This run uses the IHP SG13G2 PDK with a modified .lib file. The gates' delay, capacitance and power values were changed, so the results differ from those of the original IHP SG13G2. The other PDK files (.lef, .gds, wire RC) are unchanged.

### src/rtl/decoder_scan_sequencer_if.sv
// Control and decoder-drive signals between the scan sequencer and its host.
// The master modport is the host side; the slave modport is the sequencer side.
interface decoder_scan_sequencer_if #(
    parameter int unsigned DWELL_W = 8
);
    logic               start;
    logic               stop;
    logic               mode;
    logic [DWELL_W-1:0] dwell;
    logic [1:0]         sel;
    logic               en;
    logic               step;
    logic               busy;
    logic               done;

    modport master (
        output start, stop, mode, dwell,
        input  sel, en, step, busy, done
    );

    modport slave (
        input  start, stop, mode, dwell,
        output sel, en, step, busy, done
    );
endinterface

### src/rtl/decoder_scan_sequencer.sv
// Steps a 2-bit decoder select through 0..LAST_IDX with a programmable dwell and an
// optional blanking gap, so the downstream 2-to-4 decoder never sees a changing index.
module decoder_scan_sequencer #(
    parameter int unsigned DWELL_W   = 8,
    parameter int unsigned BLANK_CYC = 2,
    parameter int unsigned LAST_IDX  = 3
) (
    input logic                      clk,
    input logic                      rst_n,
    decoder_scan_sequencer_if.slave  bus
);

    typedef enum logic [1:0] {StIdle, StActive, StBlank} state_e;

    // Keep the blank counter at least 1 bit wide even when blanking is disabled.
    localparam int unsigned        BlankW    = (BLANK_CYC > 0) ? $clog2(BLANK_CYC + 1) : 1;
    localparam bit                 HasBlank  = (BLANK_CYC > 0);
    localparam logic [1:0]         LastSel   = 2'(LAST_IDX);
    localparam logic [BlankW-1:0]  BlankLast = BlankW'((BLANK_CYC > 0) ? BLANK_CYC - 1 : 0);

    state_e              state_q, state_d;
    logic [1:0]          sel_q, sel_d;
    logic                en_q, en_d;
    logic                step_q, step_d;
    logic                busy_q, busy_d;
    logic                done_q, done_d;
    logic                mode_q, mode_d;
    logic [DWELL_W-1:0]  dwell_q, dwell_d;
    logic [DWELL_W-1:0]  dwell_cnt_q, dwell_cnt_d;
    logic [BlankW-1:0]   blank_cnt_q, blank_cnt_d;
    logic [1:0]          next_idx;

    assign next_idx = (sel_q == LastSel) ? 2'd0 : sel_q + 2'd1;

    always_comb begin
        state_d     = state_q;
        sel_d       = sel_q;
        en_d        = en_q;
        step_d      = 1'b0;
        busy_d      = busy_q;
        done_d      = 1'b0;
        mode_d      = mode_q;
        dwell_d     = dwell_q;
        dwell_cnt_d = dwell_cnt_q;
        blank_cnt_d = blank_cnt_q;

        // Stop overrides everything, including a simultaneous start in idle.
        if (bus.stop) begin
            state_d     = StIdle;
            sel_d       = 2'd0;
            en_d        = 1'b0;
            busy_d      = 1'b0;
            dwell_cnt_d = '0;
            blank_cnt_d = '0;
        end else begin
            unique case (state_q)
                StIdle: begin
                    if (bus.start) begin
                        state_d     = StActive;
                        sel_d       = 2'd0;
                        en_d        = 1'b1;
                        step_d      = 1'b1;
                        busy_d      = 1'b1;
                        mode_d      = bus.mode;
                        dwell_d     = bus.dwell;
                        dwell_cnt_d = '0;
                    end
                end
                StActive: begin
                    if (dwell_cnt_q == dwell_q) begin
                        dwell_cnt_d = '0;
                        if (sel_q == LastSel && mode_q) begin
                            state_d = StIdle;
                            sel_d   = 2'd0;
                            en_d    = 1'b0;
                            busy_d  = 1'b0;
                            done_d  = 1'b1;
                        end else if (HasBlank) begin
                            state_d     = StBlank;
                            en_d        = 1'b0;
                            blank_cnt_d = '0;
                        end else begin
                            sel_d  = next_idx;
                            step_d = 1'b1;
                        end
                    end else begin
                        dwell_cnt_d = dwell_cnt_q + 1'b1;
                    end
                end
                StBlank: begin
                    if (blank_cnt_q == BlankLast) begin
                        state_d     = StActive;
                        sel_d       = next_idx;
                        en_d        = 1'b1;
                        step_d      = 1'b1;
                        blank_cnt_d = '0;
                    end else begin
                        blank_cnt_d = blank_cnt_q + 1'b1;
                    end
                end
                default: state_d = StIdle;
            endcase
        end
    end

    always_ff @(posedge clk or negedge rst_n) begin
        if (!rst_n) begin
            state_q     <= StIdle;
            sel_q       <= 2'd0;
            en_q        <= 1'b0;
            step_q      <= 1'b0;
            busy_q      <= 1'b0;
            done_q      <= 1'b0;
            mode_q      <= 1'b0;
            dwell_q     <= '0;
            dwell_cnt_q <= '0;
            blank_cnt_q <= '0;
        end else begin
            state_q     <= state_d;
            sel_q       <= sel_d;
            en_q        <= en_d;
            step_q      <= step_d;
            busy_q      <= busy_d;
            done_q      <= done_d;
            mode_q      <= mode_d;
            dwell_q     <= dwell_d;
            dwell_cnt_q <= dwell_cnt_d;
            blank_cnt_q <= blank_cnt_d;
        end
    end

    assign bus.sel  = sel_q;
    assign bus.en   = en_q;
    assign bus.step = step_q;
    assign bus.busy = busy_q;
    assign bus.done = done_q;

endmodule
### src/flat_wrapper.sv
// flat-port wrapper written by rule: the top's interface ports become plain ports
module decoder_scan_sequencer_flat 
#(
    parameter int unsigned DWELL_W   = 8,
    parameter int unsigned BLANK_CYC = 2,
    parameter int unsigned LAST_IDX  = 3
)
  (clk, rst_n, bus_start, bus_stop, bus_mode, bus_dwell, bus_sel, bus_en, bus_step, bus_busy, bus_done);
  decoder_scan_sequencer_if #(.DWELL_W(DWELL_W)) bus_i ();
  input logic clk;
  input logic rst_n;
  input wire logic [$bits(bus_i.start)-1:0] bus_start;
  input wire logic [$bits(bus_i.stop)-1:0] bus_stop;
  input wire logic [$bits(bus_i.mode)-1:0] bus_mode;
  input wire logic [$bits(bus_i.dwell)-1:0] bus_dwell;
  output wire logic [$bits(bus_i.sel)-1:0] bus_sel;
  output wire logic [$bits(bus_i.en)-1:0] bus_en;
  output wire logic [$bits(bus_i.step)-1:0] bus_step;
  output wire logic [$bits(bus_i.busy)-1:0] bus_busy;
  output wire logic [$bits(bus_i.done)-1:0] bus_done;
  assign bus_i.start = bus_start;
  assign bus_i.stop = bus_stop;
  assign bus_i.mode = bus_mode;
  assign bus_i.dwell = bus_dwell;
  assign bus_sel = bus_i.sel;
  assign bus_en = bus_i.en;
  assign bus_step = bus_i.step;
  assign bus_busy = bus_i.busy;
  assign bus_done = bus_i.done;
  decoder_scan_sequencer #(.DWELL_W(DWELL_W), .BLANK_CYC(BLANK_CYC), .LAST_IDX(LAST_IDX)) u_core (.clk(clk), .rst_n(rst_n), .bus(bus_i));
endmodule
### config.mk
export PLATFORM = ihp-sg13g2
export DESIGN_NAME = decoder_scan_sequencer_flat
export DESIGN_NICKNAME = d
export VERILOG_FILES = /design/src/rtl/decoder_scan_sequencer_if.sv /design/src/rtl/decoder_scan_sequencer.sv /design/src/flat_wrapper.sv
export SDC_FILE = /design/constraint.sdc
export NUM_CORES = 1
export LEC_CHECK = 0
export ABC_AREA = 1
export BUFFER_PORTS_ARGS = -buffer_cell sg13g2_buf_2
export CAP_MARGIN = 20
export CORE_MARGIN = 20
export CORE_UTILIZATION = 50
export CTS_CLUSTER_SIZE = 5
export DETAILED_ROUTE_END_ITERATION = 6
export LIB_FILES = /design/modified/sg13g2_stdcell_typ_1p20V_25C.lib
export PLACE_DENSITY = 0.73
export SLEW_MARGIN = 30
export SYNTH_ARGS = -nofsm -noshare
export SYNTH_HDL_FRONTEND = slang
export SYNTH_SLANG_ARGS = --single-unit
### constraint.sdc
create_clock -name clk -period 1.4 [get_ports clk]
set_input_delay 0.07 -clock clk [delete_from_list [all_inputs] [get_ports clk]]
set_output_delay 0.07 -clock clk [all_outputs]
set_load 0.02 [all_outputs]
### ihp-sg13g2_excerpts/config.mk
# From ihp-sg13g2/config.mk (excerpt)
# A value set with ?= is a default, which the design's own settings replace.
export DONT_USE_CELLS += \
sg13g2_lgcp_1 \
sg13g2_sighold \
sg13g2_slgcp_1 \
sg13g2_dfrbp_2
export CORE_MARGIN ?= 17.5
export PLACE_DENSITY ?= 0.65
export MIN_ROUTING_LAYER    ?= Metal2
export MAX_ROUTING_LAYER    ?= Metal5
### ihp-sg13g2_excerpts/tech.lef
# From ihp-sg13g2/lef/sg13g2_tech.lef (excerpt)
LAYER Metal2
  TYPE ROUTING ;
  DIRECTION VERTICAL ;
  PITCH 0.48 ;
  WIDTH 0.20 ;
END Metal2
LAYER Metal3
  TYPE ROUTING ;
  DIRECTION HORIZONTAL ;
  PITCH 0.42 ;
  WIDTH 0.20 ;
END Metal3
LAYER Metal4
  TYPE ROUTING ;
  DIRECTION VERTICAL ;
  PITCH 0.48 ;
  WIDTH 0.20 ;
END Metal4
LAYER Metal5
  TYPE ROUTING ;
  DIRECTION HORIZONTAL ;
  PITCH 0.42 ;
  WIDTH 0.20 ;
END Metal5
# From ihp-sg13g2/lef/sg13g2_stdcell.lef (excerpt)
SITE CoreSite
  CLASS CORE ;
  SIZE 0.48 BY 3.78 ;
END CoreSite
### ihp-sg13g2_excerpts/setRC.tcl
# From ihp-sg13g2/setRC.tcl (excerpt)
# Resistance in kohm and capacitance in pF, per um of wire. Final timing uses extracted values instead.
set_layer_rc -layer Metal2 -resistance 2.53519E-03 -capacitance 1.69121E-04
set_layer_rc -layer Metal3 -resistance 1.54329E-03 -capacitance 1.82832E-04
set_layer_rc -layer Metal4 -resistance 6.31424E-04 -capacitance 1.66454E-04
set_layer_rc -layer Metal5 -resistance 6.84051E-04 -capacitance 8.57431E-05
set_wire_rc -signal -resistance 2.07259E-03 -capacitance 1.73072E-04
set_wire_rc -clock -resistance 2.48603E-03 -capacitance 1.44812E-04
### ihp-sg13g2_excerpts/modified/cells.lib
/* modified .lib (not the original values) */
/* Excerpt of the modified library that the flow read. Cells: for some kinds of gate, the type with
   the most instances after synthesis of the first run. It also covers part of the worst setup path
   after synthesis of the first run. Some of that path's arcs have their delay table, with only the
   index points near the path's slews and loads. Of an arc's conditions, only those that set its
   delay on the path are kept. The other tables are samples, cut to their first index points.
   Everything else is left out. */
/* /design/modified/sg13g2_stdcell_typ_1p20V_25C.lib (modified) */
library (sg13g2_stdcell_typ_1p20V_25C) {
  delay_model : table_lookup;
  capacitive_load_unit (1,pf);
  leakage_power_unit : "1pW";
  time_unit : "1ns";
  voltage_unit : "1V";
  nom_voltage : 1.2;
  power_lut_template (POWER_7x7ds1) {
    variable_1 : input_transition_time;
    variable_2 : total_output_net_capacitance;
  }
  lu_table_template (TIMING_DELAY_7x7ds1) {
    variable_1 : input_net_transition;
    variable_2 : total_output_net_capacitance;
  }
  power_lut_template (passive_POWER_7x1ds1) {
    variable_1 : input_transition_time;
  }
  cell (sg13g2_a21oi_1) {
    area : 9.072;
    cell_leakage_power : 67.5414;
    pin (Y) {
      direction : "output";
      function : "!((A1*A2)+B1)";
      timing () {
        related_pin : "A1";
        timing_sense : negative_unate;
        timing_type : combinational;
        cell_rise (TIMING_DELAY_7x7ds1) {
          index_1 ("0.0186, 0.0966");
          index_2 ("0.001, 0.0234, 0.039");
          values ( \
            "0.0450338, 0.171555, 0.257987", \
            "0.0697419, 0.202716, 0.289554" \
          );
        }
      }
    }
    pin (A1) {
      direction : "input";
      capacitance : 0.00343587;
    }
    pin (A2) {
      direction : "input";
      capacitance : 0.00347642;
    }
    pin (B1) {
      direction : "input";
      capacitance : 0.00328125;
    }
  }
  cell (sg13g2_and2_1) {
    area : 9.072;
    cell_leakage_power : 79.8138;
    pin (X) {
      direction : "output";
      function : "(A*B)";
      timing () {
        related_pin : "A";
        timing_sense : positive_unate;
        timing_type : combinational;
        cell_rise (TIMING_DELAY_7x7ds1) {
          index_1 ("0.0186, 0.0966");
          index_2 ("0.001, 0.0234");
          values ( \
            "0.0430934, 0.0878033", \
            "0.0640167, 0.109359" \
          );
        }
      }
    }
    pin (A) {
      direction : "input";
      capacitance : 0.00226288;
    }
    pin (B) {
      direction : "input";
      capacitance : 0.00225715;
    }
  }
  cell (sg13g2_buf_1) {
    area : 7.2576;
    cell_leakage_power : 59.5712;
    pin (X) {
      direction : "output";
      function : "A";
      timing () {
        related_pin : "A";
        timing_sense : positive_unate;
        timing_type : combinational;
        cell_rise (TIMING_DELAY_7x7ds1) {
          index_1 ("0.0186, 0.0966");
          index_2 ("0.001, 0.0234");
          values ( \
            "0.0332996, 0.0772611", \
            "0.0555928, 0.0999828" \
          );
        }
      }
    }
    pin (A) {
      direction : "input";
      capacitance : 0.00287451;
    }
  }
  cell (sg13g2_dfrbpq_1) {
    area : 48.9888;
    cell_leakage_power : 301.204;
    pin (Q) {
      direction : "output";
      function : "IQ";
      timing () {
        related_pin : "CLK";
        timing_sense : non_unate;
        timing_type : rising_edge;
        cell_rise (TIMING_DELAY_7x7ds1) {
          index_1 ("0.0186, 0.0966");
          index_2 ("0.001, 0.0234, 0.039");
          values ( \
            "0.0890978, 0.126287, 0.150977", \
            "0.110513, 0.14803, 0.172786" \
          );
        }
      }
    }
    pin (CLK) {
      direction : "input";
      capacitance : 0.00276968;
      internal_power () {
        rise_power (passive_POWER_7x1ds1) {
          index_1 ("0.0186, 0.0966");
          values ( \
            "0.020547, 0.0198285" \
          );
        }
      }
    }
    pin (D) {
      direction : "input";
      capacitance : 0.00141962;
    }
    pin (RESET_B) {
      direction : "input";
      capacitance : 0.00508666;
    }
    ff (IQ,IQN) {
      clear : "RESET_B'";
      clocked_on : "CLK";
      next_state : "D";
    }
  }
  cell (sg13g2_inv_1) {
    area : 5.4432;
    cell_leakage_power : 26.4613;
    pin (Y) {
      direction : "output";
      function : "!(A)";
      timing () {
        related_pin : "A";
        timing_sense : negative_unate;
        timing_type : combinational;
        cell_rise (TIMING_DELAY_7x7ds1) {
          index_1 ("0.0186, 0.0966, 0.174");
          index_2 ("0.001, 0.0234");
          values ( \
            "0.0168631, 0.0696155", \
            "0.0326634, 0.104451", \
            "0.0405566, 0.132045" \
          );
        }
      }
    }
    pin (A) {
      direction : "input";
      capacitance : 0.0028101;
    }
  }
  cell (sg13g2_mux2_1) {
    area : 18.144;
    cell_leakage_power : 142.877;
    pin (X) {
      direction : "output";
      function : "(!S*A0)+(S*A1)";
      timing () {
        related_pin : "A0";
        timing_sense : positive_unate;
        timing_type : combinational;
        cell_rise (TIMING_DELAY_7x7ds1) {
          index_1 ("0.0186, 0.0966");
          index_2 ("0.001, 0.0234");
          values ( \
            "0.0412141, 0.0780547", \
            "0.0597405, 0.0967547" \
          );
        }
      }
      internal_power () {
        related_pin : "S";
        rise_power (POWER_7x7ds1) {
          index_1 ("0.0186, 0.0966, 0.174");
          index_2 ("0.001, 0.0234");
          values ( \
            "0.0127982, 0.0133349", \
            "0.0126695, 0.0131789", \
            "0.0126255, 0.0130351" \
          );
        }
      }
    }
    pin (A0) {
      direction : "input";
      capacitance : 0.00358691;
    }
    pin (A1) {
      direction : "input";
      capacitance : 0.00372115;
    }
    pin (S) {
      direction : "input";
      capacitance : 0.0065149;
    }
  }
  cell (sg13g2_nand2_1) {
    area : 7.2576;
    cell_leakage_power : 35.7481;
    pin (Y) {
      direction : "output";
      function : "!(A*B)";
      timing () {
        related_pin : "A";
        timing_sense : negative_unate;
        timing_type : combinational;
        cell_fall (TIMING_DELAY_7x7ds1) {
          index_1 ("0.0186, 0.0966");
          index_2 ("0.001, 0.0234, 0.039");
          values ( \
            "0.0298478, 0.122901, 0.186004", \
            "0.0524019, 0.163943, 0.227875" \
          );
        }
      }
    }
    pin (A) {
      direction : "input";
      capacitance : 0.00274163;
    }
    pin (B) {
      direction : "input";
      capacitance : 0.00282921;
    }
  }
  cell (sg13g2_nor2_1) {
    area : 7.2576;
    cell_leakage_power : 53.071;
    pin (Y) {
      direction : "output";
      function : "!(A+B)";
      timing () {
        related_pin : "A";
        timing_sense : negative_unate;
        timing_type : combinational;
        cell_rise (TIMING_DELAY_7x7ds1) {
          index_1 ("0.0186, 0.0966, 0.174");
          index_2 ("0.001, 0.0234, 0.039");
          values ( \
            "0.0377531, 0.155625, 0.236426", \
            "0.0590495, 0.183636, 0.264709", \
            "0.0706212, 0.208076, 0.290183" \
          );
        }
      }
    }
    pin (A) {
      direction : "input";
      capacitance : 0.00279743;
    }
    pin (B) {
      direction : "input";
      capacitance : 0.00268554;
    }
  }
  cell (sg13g2_o21ai_1) {
    area : 9.072;
    cell_leakage_power : 62.0536;
    pin (Y) {
      direction : "output";
      function : "!((A1+A2)*B1)";
      timing () {
        related_pin : "A2";
        timing_sense : negative_unate;
        timing_type : combinational;
        cell_rise (TIMING_DELAY_7x7ds1) {
          index_1 ("0.0966, 0.174");
          index_2 ("0.001, 0.0234");
          values ( \
            "0.0650441, 0.186474", \
            "0.0803211, 0.212228" \
          );
        }
      }
    }
    pin (A1) {
      direction : "input";
      capacitance : 0.00306811;
    }
    pin (A2) {
      direction : "input";
      capacitance : 0.00303995;
    }
    pin (B1) {
      direction : "input";
      capacitance : 0.00292076;
    }
  }
  cell (sg13g2_or2_1) {
    area : 9.072;
    pin (X) {
      direction : "output";
      function : "(A+B)";
      timing () {
        related_pin : "A";
        timing_sense : positive_unate;
        timing_type : combinational;
        cell_fall (TIMING_DELAY_7x7ds1) {
          index_1 ("0.0186, 0.0966, 0.174");
          index_2 ("0.001, 0.0234, 0.039");
          values ( \
            "0.0528551, 0.0897043, 0.11024", \
            "0.0695902, 0.106908, 0.127462", \
            "0.0812791, 0.119556, 0.140268" \
          );
        }
      }
    }
    pin (A) {
      direction : "input";
      capacitance : 0.00244406;
    }
    pin (B) {
      direction : "input";
      capacitance : 0.00227415;
    }
  }
  cell (sg13g2_or4_1) {
    area : 14.5152;
    cell_leakage_power : 47.1614;
    pin (X) {
      direction : "output";
      function : "(A+B+C+D)";
    }
    pin (A) {
      direction : "input";
      capacitance : 0.00256197;
    }
    pin (B) {
      direction : "input";
      capacitance : 0.00247218;
    }
    pin (C) {
      direction : "input";
      capacitance : 0.00243975;
    }
    pin (D) {
      direction : "input";
      capacitance : 0.00235847;
    }
  }
  cell (sg13g2_xnor2_1) {
    area : 14.5152;
    cell_leakage_power : 70.1161;
    pin (Y) {
      direction : "output";
      function : "!(A^B)";
      timing () {
        related_pin : "A";
        timing_sense : positive_unate;
        timing_type : combinational;
        when : "B";
        cell_rise (TIMING_DELAY_7x7ds1) {
          index_1 ("0.0186, 0.0966");
          index_2 ("0.001, 0.0234");
          values ( \
            "0.0517766, 0.100041", \
            "0.0737761, 0.12274" \
          );
        }
      }
      internal_power () {
        related_pin : "B";
        rise_power (POWER_7x7ds1) {
          index_1 ("0.0186, 0.0966, 0.174");
          index_2 ("0.001, 0.0234");
          values ( \
            "0.0113752, 0.0113279", \
            "0.010893, 0.0111184", \
            "0.010901, 0.0111384" \
          );
        }
      }
    }
    pin (A) {
      direction : "input";
      capacitance : 0.0059591;
    }
    pin (B) {
      direction : "input";
      capacitance : 0.00539361;
    }
  }
}
The following results are with the modified .lib, not the original.
* The excerpt's cells in the synthesized netlist of the first run
** Instances and area
- dfrbpq_1 :: count 27, area of all instances 1322.7 um^2
- nand2_1 :: count 15, area of all instances 108.9 um^2
- nor2_1 :: count 14, area of all instances 101.6 um^2
- inv_1 :: count 12, area of all instances 65.3 um^2
- mux2_1 :: count 9, area of all instances 163.3 um^2
- xnor2_1 :: count 8, area of all instances 116.1 um^2
- o21ai_1 :: count 8, area of all instances 72.6 um^2
- and2_1 :: count 5, area of all instances 45.4 um^2
- or4_1 :: count 2, area of all instances 29.0 um^2
- a21oi_1 :: count 2, area of all instances 18.1 um^2
- or2_1 :: count 1, area of all instances 9.1 um^2
- buf_1 :: count 1, area of all instances 7.3 um^2
- types not in the excerpt (11) :: count 28, area of all instances 284.9 um^2
- all cells :: count 132, area of all instances 2344.2 um^2

* Worst setup path after synthesis of the first run, arc by arc
No wires, ideal clock.
** Launch
- Path type :: register to register
- Launch clock arrival :: 0.0000 ns
** Arc by arc
- dfrbpq_1 :: timing arc CLK->Q, transitions rise->rise, input slew 0.0000 ns, output load 0.0172 pF, cell delay 0.1108 ns
- xnor2_1 :: timing arc A->Y, transitions rise->rise, input slew 0.0451 ns, output load 0.0028 pF, cell delay 0.0631 ns
- nand2_1 :: timing arc A->Y, transitions rise->fall, input slew 0.0395 ns, output load 0.0024 pF, cell delay 0.0423 ns
- or2_1 :: timing arc A->X, transitions fall->fall, input slew 0.0305 ns, output load 0.0086 pF, cell delay 0.0679 ns
- o21ai_1 :: timing arc A1->Y, transitions fall->rise, input slew 0.0252 ns, output load 0.0117 pF, cell delay 0.1068 ns
- nand3_1 :: timing arc A->Y, transitions rise->fall, input slew 0.1120 ns, output load 0.0084 pF, cell delay 0.1217 ns
- o21ai_1 :: timing arc A2->Y, transitions fall->rise, input slew 0.1047 ns, output load 0.0028 pF, cell delay 0.0764 ns
- nand2_1 :: timing arc A->Y, transitions rise->fall, input slew 0.0568 ns, output load 0.0014 pF, cell delay 0.0429 ns
** End of the path
- Data arrival time :: 0.6318 ns
- Data required time :: 1.3312 ns
- Setup slack :: 0.6993 ns

The following results are with the modified .lib, not the original.
==> results_dict.tcl, run 1 <==
set metrics [dict create \
    first_pass_iters 4 \
    synth_fp_nets 145 \
    rows 17 \
    diodes 0 \
    crit_slowest_cell "nor2b_1" \
    first_global_vias 1014 \
    min_to "u_core.dwell_q[0]$_DFFE_PN0P_" \
    clkTransAtPathRegs_ps 50 \
    cts_tree "built" \
    grt_max_degree 9 \
    taps 0 \
    post-route-period-util_pct 63.1 \
    grt_pass1_wl_mm 5.85 \
    synth_top_cell_by_area "dfrbpq_1" \
    vias 945 \
    clock-sinks 27 \
    die_w_um 108 \
    rr_worst_depth 5 \
    hold_viol 0 \
    antenna_found_initial 0 \
    path_cells "inv_1, nand3_1, nor2b_1, buf_1, mux2_1" \
    drive_gt1_share_pct 17.6 \
    dpl_cell_area_um2 2530 \
    crit_arrival_ps 960 \
    overflow 0 \
    start_util_pct 53.5 \
    nets 173 \
    synthDistinctLibCells 23 \
    drc 0 \
    area_growth_pct 10.1 \
    place_congestion 0.494 \
    drtAntennaViolNets 0 \
    yosysMostFrequentCell "dfrbpq_1" \
    setup_viol 0 \
    tns_ps 0 \
    synthCells 132 \
    wl_mm 3.48 \
    ys.warnings.count 1 \
    fillCellCount 247 \
    cts_hold_buffers 0 \
    drv_slew 0 \
    dpl.hpwl_mm 2.77 \
    crit_path_start_kind "flip-flop" \
    clockBufferDepth 2 \
    synthTopCellsByArea "dfrbpq_1, mux2_1, xnor2_1" \
    critPathTopFamily "simple AND/OR/NAND/NOR gates" \
    crit_required_ps 1470 \
    cts_setup_buffers 0 \
    r2r_end "u_core.dwell_q[4]$_DFFE_PN0P_" \
    wl_per_cell_um 21.9 \
    die_h_um 108 \
    clock-root-buffer "buf_2" \
    syn_area_per_cell_um2 17.8 \
    yosysSeqAreaShare_pct 56.4 \
    yosys_register_bits 27 \
    p_leak_nw 52.6 \
    synth_flop_cell "dfrbpq_1" \
    min_path_type "in2reg" \
    r2r-start "u_core.state_q[0]$_DFFE_PN0P_" \
    placed_cells 153 \
    clk_latency_ps 140 \
    crit_type "reg2reg" \
    fin_area_um2 2580 \
    min_period_ps 883 \
    max-slew-margin-rel_pct 87.6 \
    num_io_pins 19 \
    drt_iter0_markers 28 \
    track_usage_pct 4.50 \
    cts_resized 0 \
    r2r_slack_ps 520 \
    clock.fmax_mhz 1130 \
    die_area_um2 11800 \
    hold_depth 2 \
    port_buffers 18 \
    avgViaCountPerCell 5.94 \
    core-area_um2 4380 \
    path_max_fanout 6 \
    cts_made_buffers 5 \
    fin_skew_ps 5.07 \
    cp_slowest_stage_delay_ps 280 \
    end_kind "flip-flop" \
    drv_fanout 0 \
    syn_area_um2 2340 \
    crit_buf_inv 2 \
    worst_pin_slew_ps 310 \
    instances_no_fill 159 \
    yosysTopAreaCellShare_pct 56.4 \
    power_density_nw_per_um2 1360 \
    rsz0062_at_grt "no" \
    synthTopCellsByCount "dfrbpq_1, nand2_1, nor2_1" \
    max-vdd-ir-drop_v 0.0118 \
    drv_cap 0 \
    min_from "bus_dwell[0]" \
    status "finished clean" \
    htree_levels 2 \
]
## per-stage QoR
stage | power, mW | util, % | hold WS, ps | worst slack [ps]
finish | 3.51 | 58.9 | 37.5 | 517
global route | 3.62 | 58.9 | 23.2 | 445
CTS | 3.52 | 58.9 | 33.6 | 515
detailed placement | 3.28 | 57.7 | 171 | 523
global placement | 3.25 | 57.7 | 167 | 549
floorplan | 3.11 | - | 125 | 699
## layout by cell type (no fill, tap or decap), drive strengths merged
cell type | Yosys | layout
xnor2 | 8 | 8
or4 | 2 | 2
buf | 1 | 28
and2 | 5 | 5
a21o | 1 | 1
nand3 | 4 | 4
dfrbpq | 27 | 27
and3 | 2 | 2
nor3 | 9 | 9
mux2 | 9 | 9
nor2b | 2 | 2
o21ai | 8 | 8
xor2 | 1 | 1
inv | 12 | 12
nor2 | 17 | 17
a21oi | 2 | 2
nand2 | 16 | 16
nand2b | 3 | 3
or2 | 2 | 2
a221oi | 1 | 1
## flip-flops by register name, indices dropped and copies added (netlist names)
register,count
u_core.dwell_q,8
u_core.bus.done,1
u_core.state_q,2
u_core.dwell_cnt_q,8
u_core.bus.busy,1
u_core.bus.en,1
u_core.bus.sel,2
u_core.blank_cnt_q,2
u_core.mode_q,1
u_core.bus.step,1
## cell families (layout without fill, tap and decap cells)
logic type                after synthesis  after routing  share of synthesized area (%)
xor gates and xnor gates                9              9                           5.57
AOI/OAI and AO/OA                      12             12                           5.03
buffers and inverters                  13             40                           3.10
DFF                                    27             27                           56.4
muxes                                   9              9                           6.97
and+or+nand+nor                        62             62                           22.9
## how the worst max path moves through the flow
stage	startpoint	endpoint	slack (ps)	cells after the start
global route	u_core.dwell_cnt_q[0]$_DFFE_PN0P_	u_core.bus.sel[0]$_DFFE_PN0P_	440	7
detailed placement	bus_stop	u_core.dwell_q[4]$_DFFE_PN0P_	520	6
finish	u_core.state_q[0]$_DFFE_PN0P_	u_core.dwell_q[4]$_DFFE_PN0P_	520	5
floorplan	u_core.dwell_cnt_q[0]$_DFFE_PN0P_	u_core.bus.sel[0]$_DFFE_PN0P_	700	7
global placement	bus_stop	u_core.dwell_q[6]$_DFFE_PN0P_	550	6
CTS	u_core.state_q[0]$_DFFE_PN0P_	u_core.dwell_q[4]$_DFFE_PN0P_	520	5
## layer usage
metal,wire length (um),GRT usage [%]
Metal5,0,0
Metal4,28,0
Metal3,1620,7.35
Metal2,1830,11.1
## area by class of cell
cell class	instances	area (um^2)	area share, %
multi-input cells	92	949	36.8
clock buffers	6	52.6	2.04
flip-flops and latches	27	1320	51.2
inverters	12	65.3	2.53
repair buffers	22	192	7.45
## power by group
group / switching (mW) / total [mW] / internal (mW)
clock network: 0.157 / 0.263 / 0.106
registers: 0.101 / 2.62 / 2.52
logic: 0.272 / 0.625 / 0.353
No activity file was read; power rests on OpenSTA's default activity.
==> inputs of run 2 (changes only) <==
Settings changed: ABC_AREA 1 to 0, PLACE_DENSITY 0.73 to 0.75.
Clock period 1.4 ns to 0.8 ns, I/O delays scaled along.
The following results are with the modified .lib, not the original.
==> run 2 against run 1 <==
  * Maximum frequency is 15% higher
  * Synthesized cell count grew 1.5%
  * Final area up 13%
  * Flip-flop and latch count unchanged
  * Combinational power down 26%
  * Sequential share of layout area down 6.0 points
==> results_dict.tcl, run 2 <==
set metrics [dict create \
    first_pass_iters 4 \
    grt_max_degree 9 \
    synth_top_cell_by_area "dfrbpq_1" \
    power_density_nw_per_um2 1600 \
    drv_fanout 0 \
    end_kind "flip-flop" \
    overflow 0 \
    drv_cap 0 \
    clock-root-buffer "buf_2" \
    post-place-ws_ps -12.4 \
    reg_top3 "u_core.dwell_cnt_q: 8 flops, u_core.dwell_q: 8 flops" \
    vias 1167 \
    synth_flop_cell "dfrbpq_1" \
    yosys_register_bits 27 \
    clock.fmax_mhz 1300 \
    rows 17 \
    yosysMostFrequentCell "dfrbpq_1" \
    die_h_um 110 \
    fillCellCount 211 \
    yosysSeqAreaShare_pct 54.5 \
    grt_pass1_wl_mm 6.72 \
    crit_type "reg2reg" \
    synth_fp_nets 147 \
    antenna_found_initial 0 \
    port_buffers 18 \
    ys.warnings.count 1 \
    synthTopCellsByCount "dfrbpq_1, o21ai_1, a21oi_1, inv_1" \
    first_global_vias 1142 \
    min_path_type "in2reg" \
    drt_iter0_markers 65 \
    r2r-start "u_core.dwell_cnt_q[5]$_DFFE_PN0P_" \
    area_growth_pct 20.3 \
    min_to "u_core.bus.en$_DFFE_PN0P_" \
    mostFrequentLayoutCell "dfrbpq_1" \
    rr_worst_depth 8 \
    avgViaCountPerCell 6.27 \
    dpl_cell_area_um2 2690 \
    max-vdd-ir-drop_v 0.00878 \
    min_from "bus_stop" \
    clk_latency_ps 140 \
    p_leak_nw 50.3 \
    die_area_um2 12000 \
    clkTransAtPathRegs_ps 50 \
    cts_tree "built" \
    crit_arrival_ps 840 \
    hold_depth 2 \
    fin_skew_ps 4.94 \
    htree_levels 2 \
    min_period_ps 767 \
    taps 0 \
    r2r_slack_ps 30 \
    crit_path_start_kind "flip-flop" \
    wl_per_cell_um 23.8 \
    drc 0 \
    drtAntennaViolNets 0 \
    placed_cells 167 \
    max-slew-margin-rel_pct 92.6 \
    post-route-period-util_pct 95.8 \
    instances_no_fill 186 \
    wl_mm 4.42 \
    drive_gt1_share_pct 19.4 \
    fin_area_um2 2920 \
    path_max_fanout 4 \
    dpl.hpwl_mm 3.24 \
    layout_common_cells "dfrbpq_1, buf_2, buf_1" \
    hold_viol 0 \
    nets 200 \
    track_usage_pct 4.98 \
    clock-sinks 27 \
    whs_ps 16.3 \
    syn_area_um2 2430 \
    crit_required_ps 870 \
    worst_pin_slew_ps 187 \
    synthCells 134 \
    start_util_pct 54.7 \
    clockBufferDepth 2 \
    syn_area_per_cell_um2 18.1 \
    yosysTopAreaCellShare_pct 54.5 \
    drv_slew 0 \
    finalWorstSetupSlack_ps 33.5 \
    r2r_end "u_core.dwell_cnt_q[1]$_DFFE_PN0P_" \
    place_congestion 0.468 \
    diodes 0 \
    status "finished clean" \
    die_w_um 110 \
    core-area_um2 4440 \
    fin_util_pct 65.8 \
    setup_viol 0 \
    synthDistinctLibCells 27 \
    num_io_pins 19 \
    synthTopCellsByArea "dfrbpq_1, mux2_1, o21ai_1" \
    cts_made_buffers 5 \
]
run 2: cell count changes in the layout (fill, tap and decap cells not counted), sizes merged, moves of 3 or more:
| cell | before | now |
|---|---|---|
| o21ai | 8 | 17 |
| and2 | 5 | 0 |
| nand4 | 0 | 4 |
| nand2 | 16 | 10 |
| nor4 | 0 | 3 |
| buf | 28 | 47 |
| nor3 | 9 | 5 |
| a21oi | 2 | 11 |
| nor2b | 2 | 5 |
| xor2 | 1 | 8 |
| dlygate4sd3 | 0 | 7 |
| xnor2 | 8 | 0 |
| nor2 | 17 | 7 |
run 2: logic make-up after synthesis:
group / after synthesis / share of synthesized area (%)
simple gates: 47 / 18.6
xor+xnor: 8 / 4.78
mux: 9 / 6.73
flops: 27 / 54.5
compound gates: 31 / 12.3
buf+inv: 12 / 3.14
run 2: worst max path at each step:
stage                                            startpoint                           endpoint  slack, ps  cells after the start
after detailed placement  u_core.dwell_cnt_q[2]$_DFFE_PN0P_  u_core.dwell_cnt_q[7]$_DFFE_PN0P_        -10                      6
after global routing          u_core.state_q[1]$_DFFE_PN0P_  u_core.dwell_cnt_q[2]$_DFFE_PN0P_        -20                      6
after floorplan           u_core.dwell_cnt_q[0]$_DFFE_PN0P_  u_core.blank_cnt_q[0]$_DFFE_PN0P_         40                      6
after global placement    u_core.dwell_cnt_q[2]$_DFFE_PN0P_  u_core.dwell_cnt_q[4]$_DFFE_PN0P_         20                      6
after CTS                 u_core.dwell_cnt_q[3]$_DFFE_PN0P_  u_core.dwell_cnt_q[7]$_DFFE_PN0P_          1                      6
final                     u_core.dwell_cnt_q[5]$_DFFE_PN0P_  u_core.dwell_cnt_q[1]$_DFFE_PN0P_         30                      8
run 2: layout make-up:
| cell class | count | area, um^2 | area share, % |
|---|---|---|---|
| clock buffer | 6 | 52.6 | 1.80 |
| inverter | 10 | 56.2 | 1.93 |
| multi-input combinational | 95 | 1030 | 35.3 |
| sequential | 27 | 1320 | 45.3 |
| timing repair buffer | 48 | 457 | 15.7 |
run 2: layer usage:
layer / track usage [%] / wire length, um / vias up / share of wire, %
Metal1: - / - / 591 / -
Metal2: 12.8 / 2260 / 529 / 51
Metal3: 7.74 / 1850 / 47 / 42
Metal4: 0 / 310 / 0 / 7.0
Metal5: 0 / 0 / - / 0
run 2: metrics by stage:
stage	setup TNS (ps)	power, mW
CTS	0	4.64
global route	-35.6	4.78
detailed placement	-30.1	4.21
floorplan	0	4.08
global placement	0	4.20
finish	0	4.68
run 2: repair_timing:
action	in CTS	in global routing
setup buffers	2	4
hold buffers	0	7
pin swaps	1	5
gates resized for setup	0	5
endpoints found under the hold margin	0	7
endpoints found under the setup margin	6	14
run 2: where the power goes:
part,total [mW],internal [mW],switching (mW)
combinational,0.463,0.275,0.188
clock,0.455,0.186,0.269
sequential,3.76,3.70,0.0641
run 2: worst max-delay path, stage by stage (launching register included):
cell      delay (ps)
dfrbpq_1         120
xor2_1            80
nor4_2           130
buf_2             80
a21oi_2           80
buf_1             50
buf_1             40
a21oi_1           70
o21ai_1           50
==> inputs of run 3 (changes only) <==
Settings changed: PLACE_DENSITY 0.75 to 0.72.
Clock period 0.8 ns to 1 ns, I/O delays scaled along.
The following results are with the modified .lib, not the original.
==> run 3 against run 2 <==
  * Routed wire length shrank 12%
  * First-iteration DRC count down 11%
  * Maximum frequency fell by 18%
  * Utilization down 5.4 points
  * Clock skew is 1.1 ps lower
  * Die area unchanged
  * Total power is 21% lower
  * Highest routed layer unchanged
  * Via count shrank 12%
  * Worst setup slack gained 27 ps
  * Sequential share of layout area is 4.1 points higher
  * Sequential power shrank 20%
  * Critical endpoint is now u_core.dwell_cnt_q[4]$_DFFE_PN0P_
==> results_dict.tcl, run 3 (synthesis results as in run 2) <==
set metrics [dict create \
    worst_pin_slew_ps 240 \
    crit_arrival_ps 1020 \
    clock-sinks 27 \
    crit_type "reg2reg" \
    antenna_found_initial 0 \
    nets 178 \
    fillCellCount 241 \
    fin_skew_ps 3.81 \
    wl_mm 3.90 \
    drt_iter0_markers 58 \
    path_cells "xor2_1, nor4_2, a21oi_2, buf_1, a21oi_1, o21ai_1" \
    drv_slew 0 \
    cts_setup_buffers 0 \
    r2r_slack_ps 60 \
    start_util_pct 54.7 \
    finalWorstSetupSlack_ps 60.1 \
    rows 17 \
    status "finished clean" \
    vias 1024 \
    diodes 0 \
    wl_metal2_mm 2.03 \
    mostFrequentLayoutCell "dfrbpq_1" \
    hold_viol 0 \
    end_kind "flip-flop" \
    drc 0 \
    critPathTopFamily "compound AO/OA/AOI/OAI gates" \
    drv_fanout 0 \
    route.metal4.wl_um 109 \
    crit_path_start_kind "flip-flop" \
    cts_resized 0 \
    post-route-period-util_pct 94.0 \
    min_path_type "in2reg" \
    drv_cap 0 \
    wl_per_cell_um 23.8 \
    tns_ps 0 \
    rsz0062_at_grt "no" \
    die_w_um 110 \
    cts_tree "built" \
    clkTransAtPathRegs_ps 50 \
    drive_gt1_share_pct 18.3 \
    grt_max_degree 9 \
    taps 0 \
    crit_buf_inv 1 \
    crit_required_ps 1080 \
    drtAntennaViolNets 0 \
    min_period_ps 940 \
    r2r-start "u_core.dwell_cnt_q[3]$_DFFE_PN0P_" \
    clock-root-buffer "buf_2" \
    first_pass_iters 4 \
    track_usage_pct 4.75 \
    setup_viol 0 \
    max-slew-margin-rel_pct 90.4 \
    clockBufferDepth 2 \
    first_global_vias 1109 \
    overflow 0 \
    post-place-ws_ps 84.1 \
    crit_slowest_cell "nor4_2" \
    dpl.hpwl_mm 3.11 \
    min_from "bus_dwell[6]" \
    cp_slowest_stage_delay_ps 240 \
    path_max_fanout 8 \
    whs_ps 18.5 \
    die_area_um2 12000 \
    clk_latency_ps 140 \
    fin_util_pct 60.3 \
    place_congestion 0.468 \
    cts_hold_buffers 0 \
    grt_pass1_wl_mm 6.34 \
    die_h_um 110 \
    layout_common_cells "dfrbpq_1, buf_2, o21ai_1" \
    area_growth_pct 10.4 \
    htree_levels 2 \
    cts_made_buffers 5 \
    worstSetupStartpoint "u_core.dwell_cnt_q[3]$_DFFE_PN0P_" \
    avgViaCountPerCell 6.24 \
    power_density_nw_per_um2 1370 \
    clock.fmax_mhz 1060 \
    p_leak_nw 52.9 \
    num_io_pins 19 \
    reg_top3 "u_core.dwell_cnt_q: 8 flops, u_core.dwell_q: 8 flops" \
    metal3WireLength_mm 1.76 \
    port_buffers 18 \
    core-area_um2 4440 \
    max-vdd-ir-drop_v 0.00617 \
]
## run 3: per-layer routing
| metal | vias to the layer above | part of all wire (%) | track usage (%) |
|---|---|---|---|
| Metal5 | - | 0 | 0 |
| Metal4 | 0 | 2.8 | 0.395 |
| Metal3 | 13 | 45 | 8.10 |
| Metal2 | 459 | 52 | 10.9 |
| Metal1 | 552 | - | - |
## run 3: per-stage QoR
step	std cells	cell area (um^2)	power (mW)
CTS	164	2680	3.70
global route	164	2680	3.76
finish	164	2680	3.68
detailed placement	158	2630	3.36
global placement	158	2630	3.35
floorplan	134	2430	3.26
## run 3: cell type report
type / instances / area, um^2 / area share, %
clock buffer: 6 / 52.6 / 1.96
multi-input combinational: 95 / 1030 / 38.4
sequential: 27 / 1320 / 49.4
inverter: 10 / 54.4 / 2.03
timing repair buffer: 26 / 221 / 8.26
## run 3: power by group
part	switching [mW]	internal, mW	total [mW]
Clock	0.215	0.149	0.364
Sequential	0.0507	2.96	3.01
Combinational	0.133	0.177	0.309
## run 3: worst paths after layout
path	depth (start not counted)	to
worst min register to register	1	u_core.blank_cnt_q[1]$_DFFE_PN0P_
worst max register to register	6	u_core.dwell_cnt_q[4]$_DFFE_PN0P_
max in group asynchronous	2	u_core.bus.sel[1]$_DFFE_PN0P_
min in group asynchronous	1	u_core.dwell_cnt_q[6]$_DFFE_PN0P_
worst min-delay path	2	u_core.dwell_q[6]$_DFFE_PN0P_
worst max-delay path	6	u_core.dwell_cnt_q[4]$_DFFE_PN0P_
## run 3: worst register-to-register path, delay by kind of cell (launching register included)
kind / cells / stage delay (ps)
flip-flops: 1 / 130
buffers and inverters: 1 / 120
AND/OR/NAND/NOR: 1 / 240
AO/OA/AOI/OAI: 3 / 310
XOR/XNOR: 1 / 80
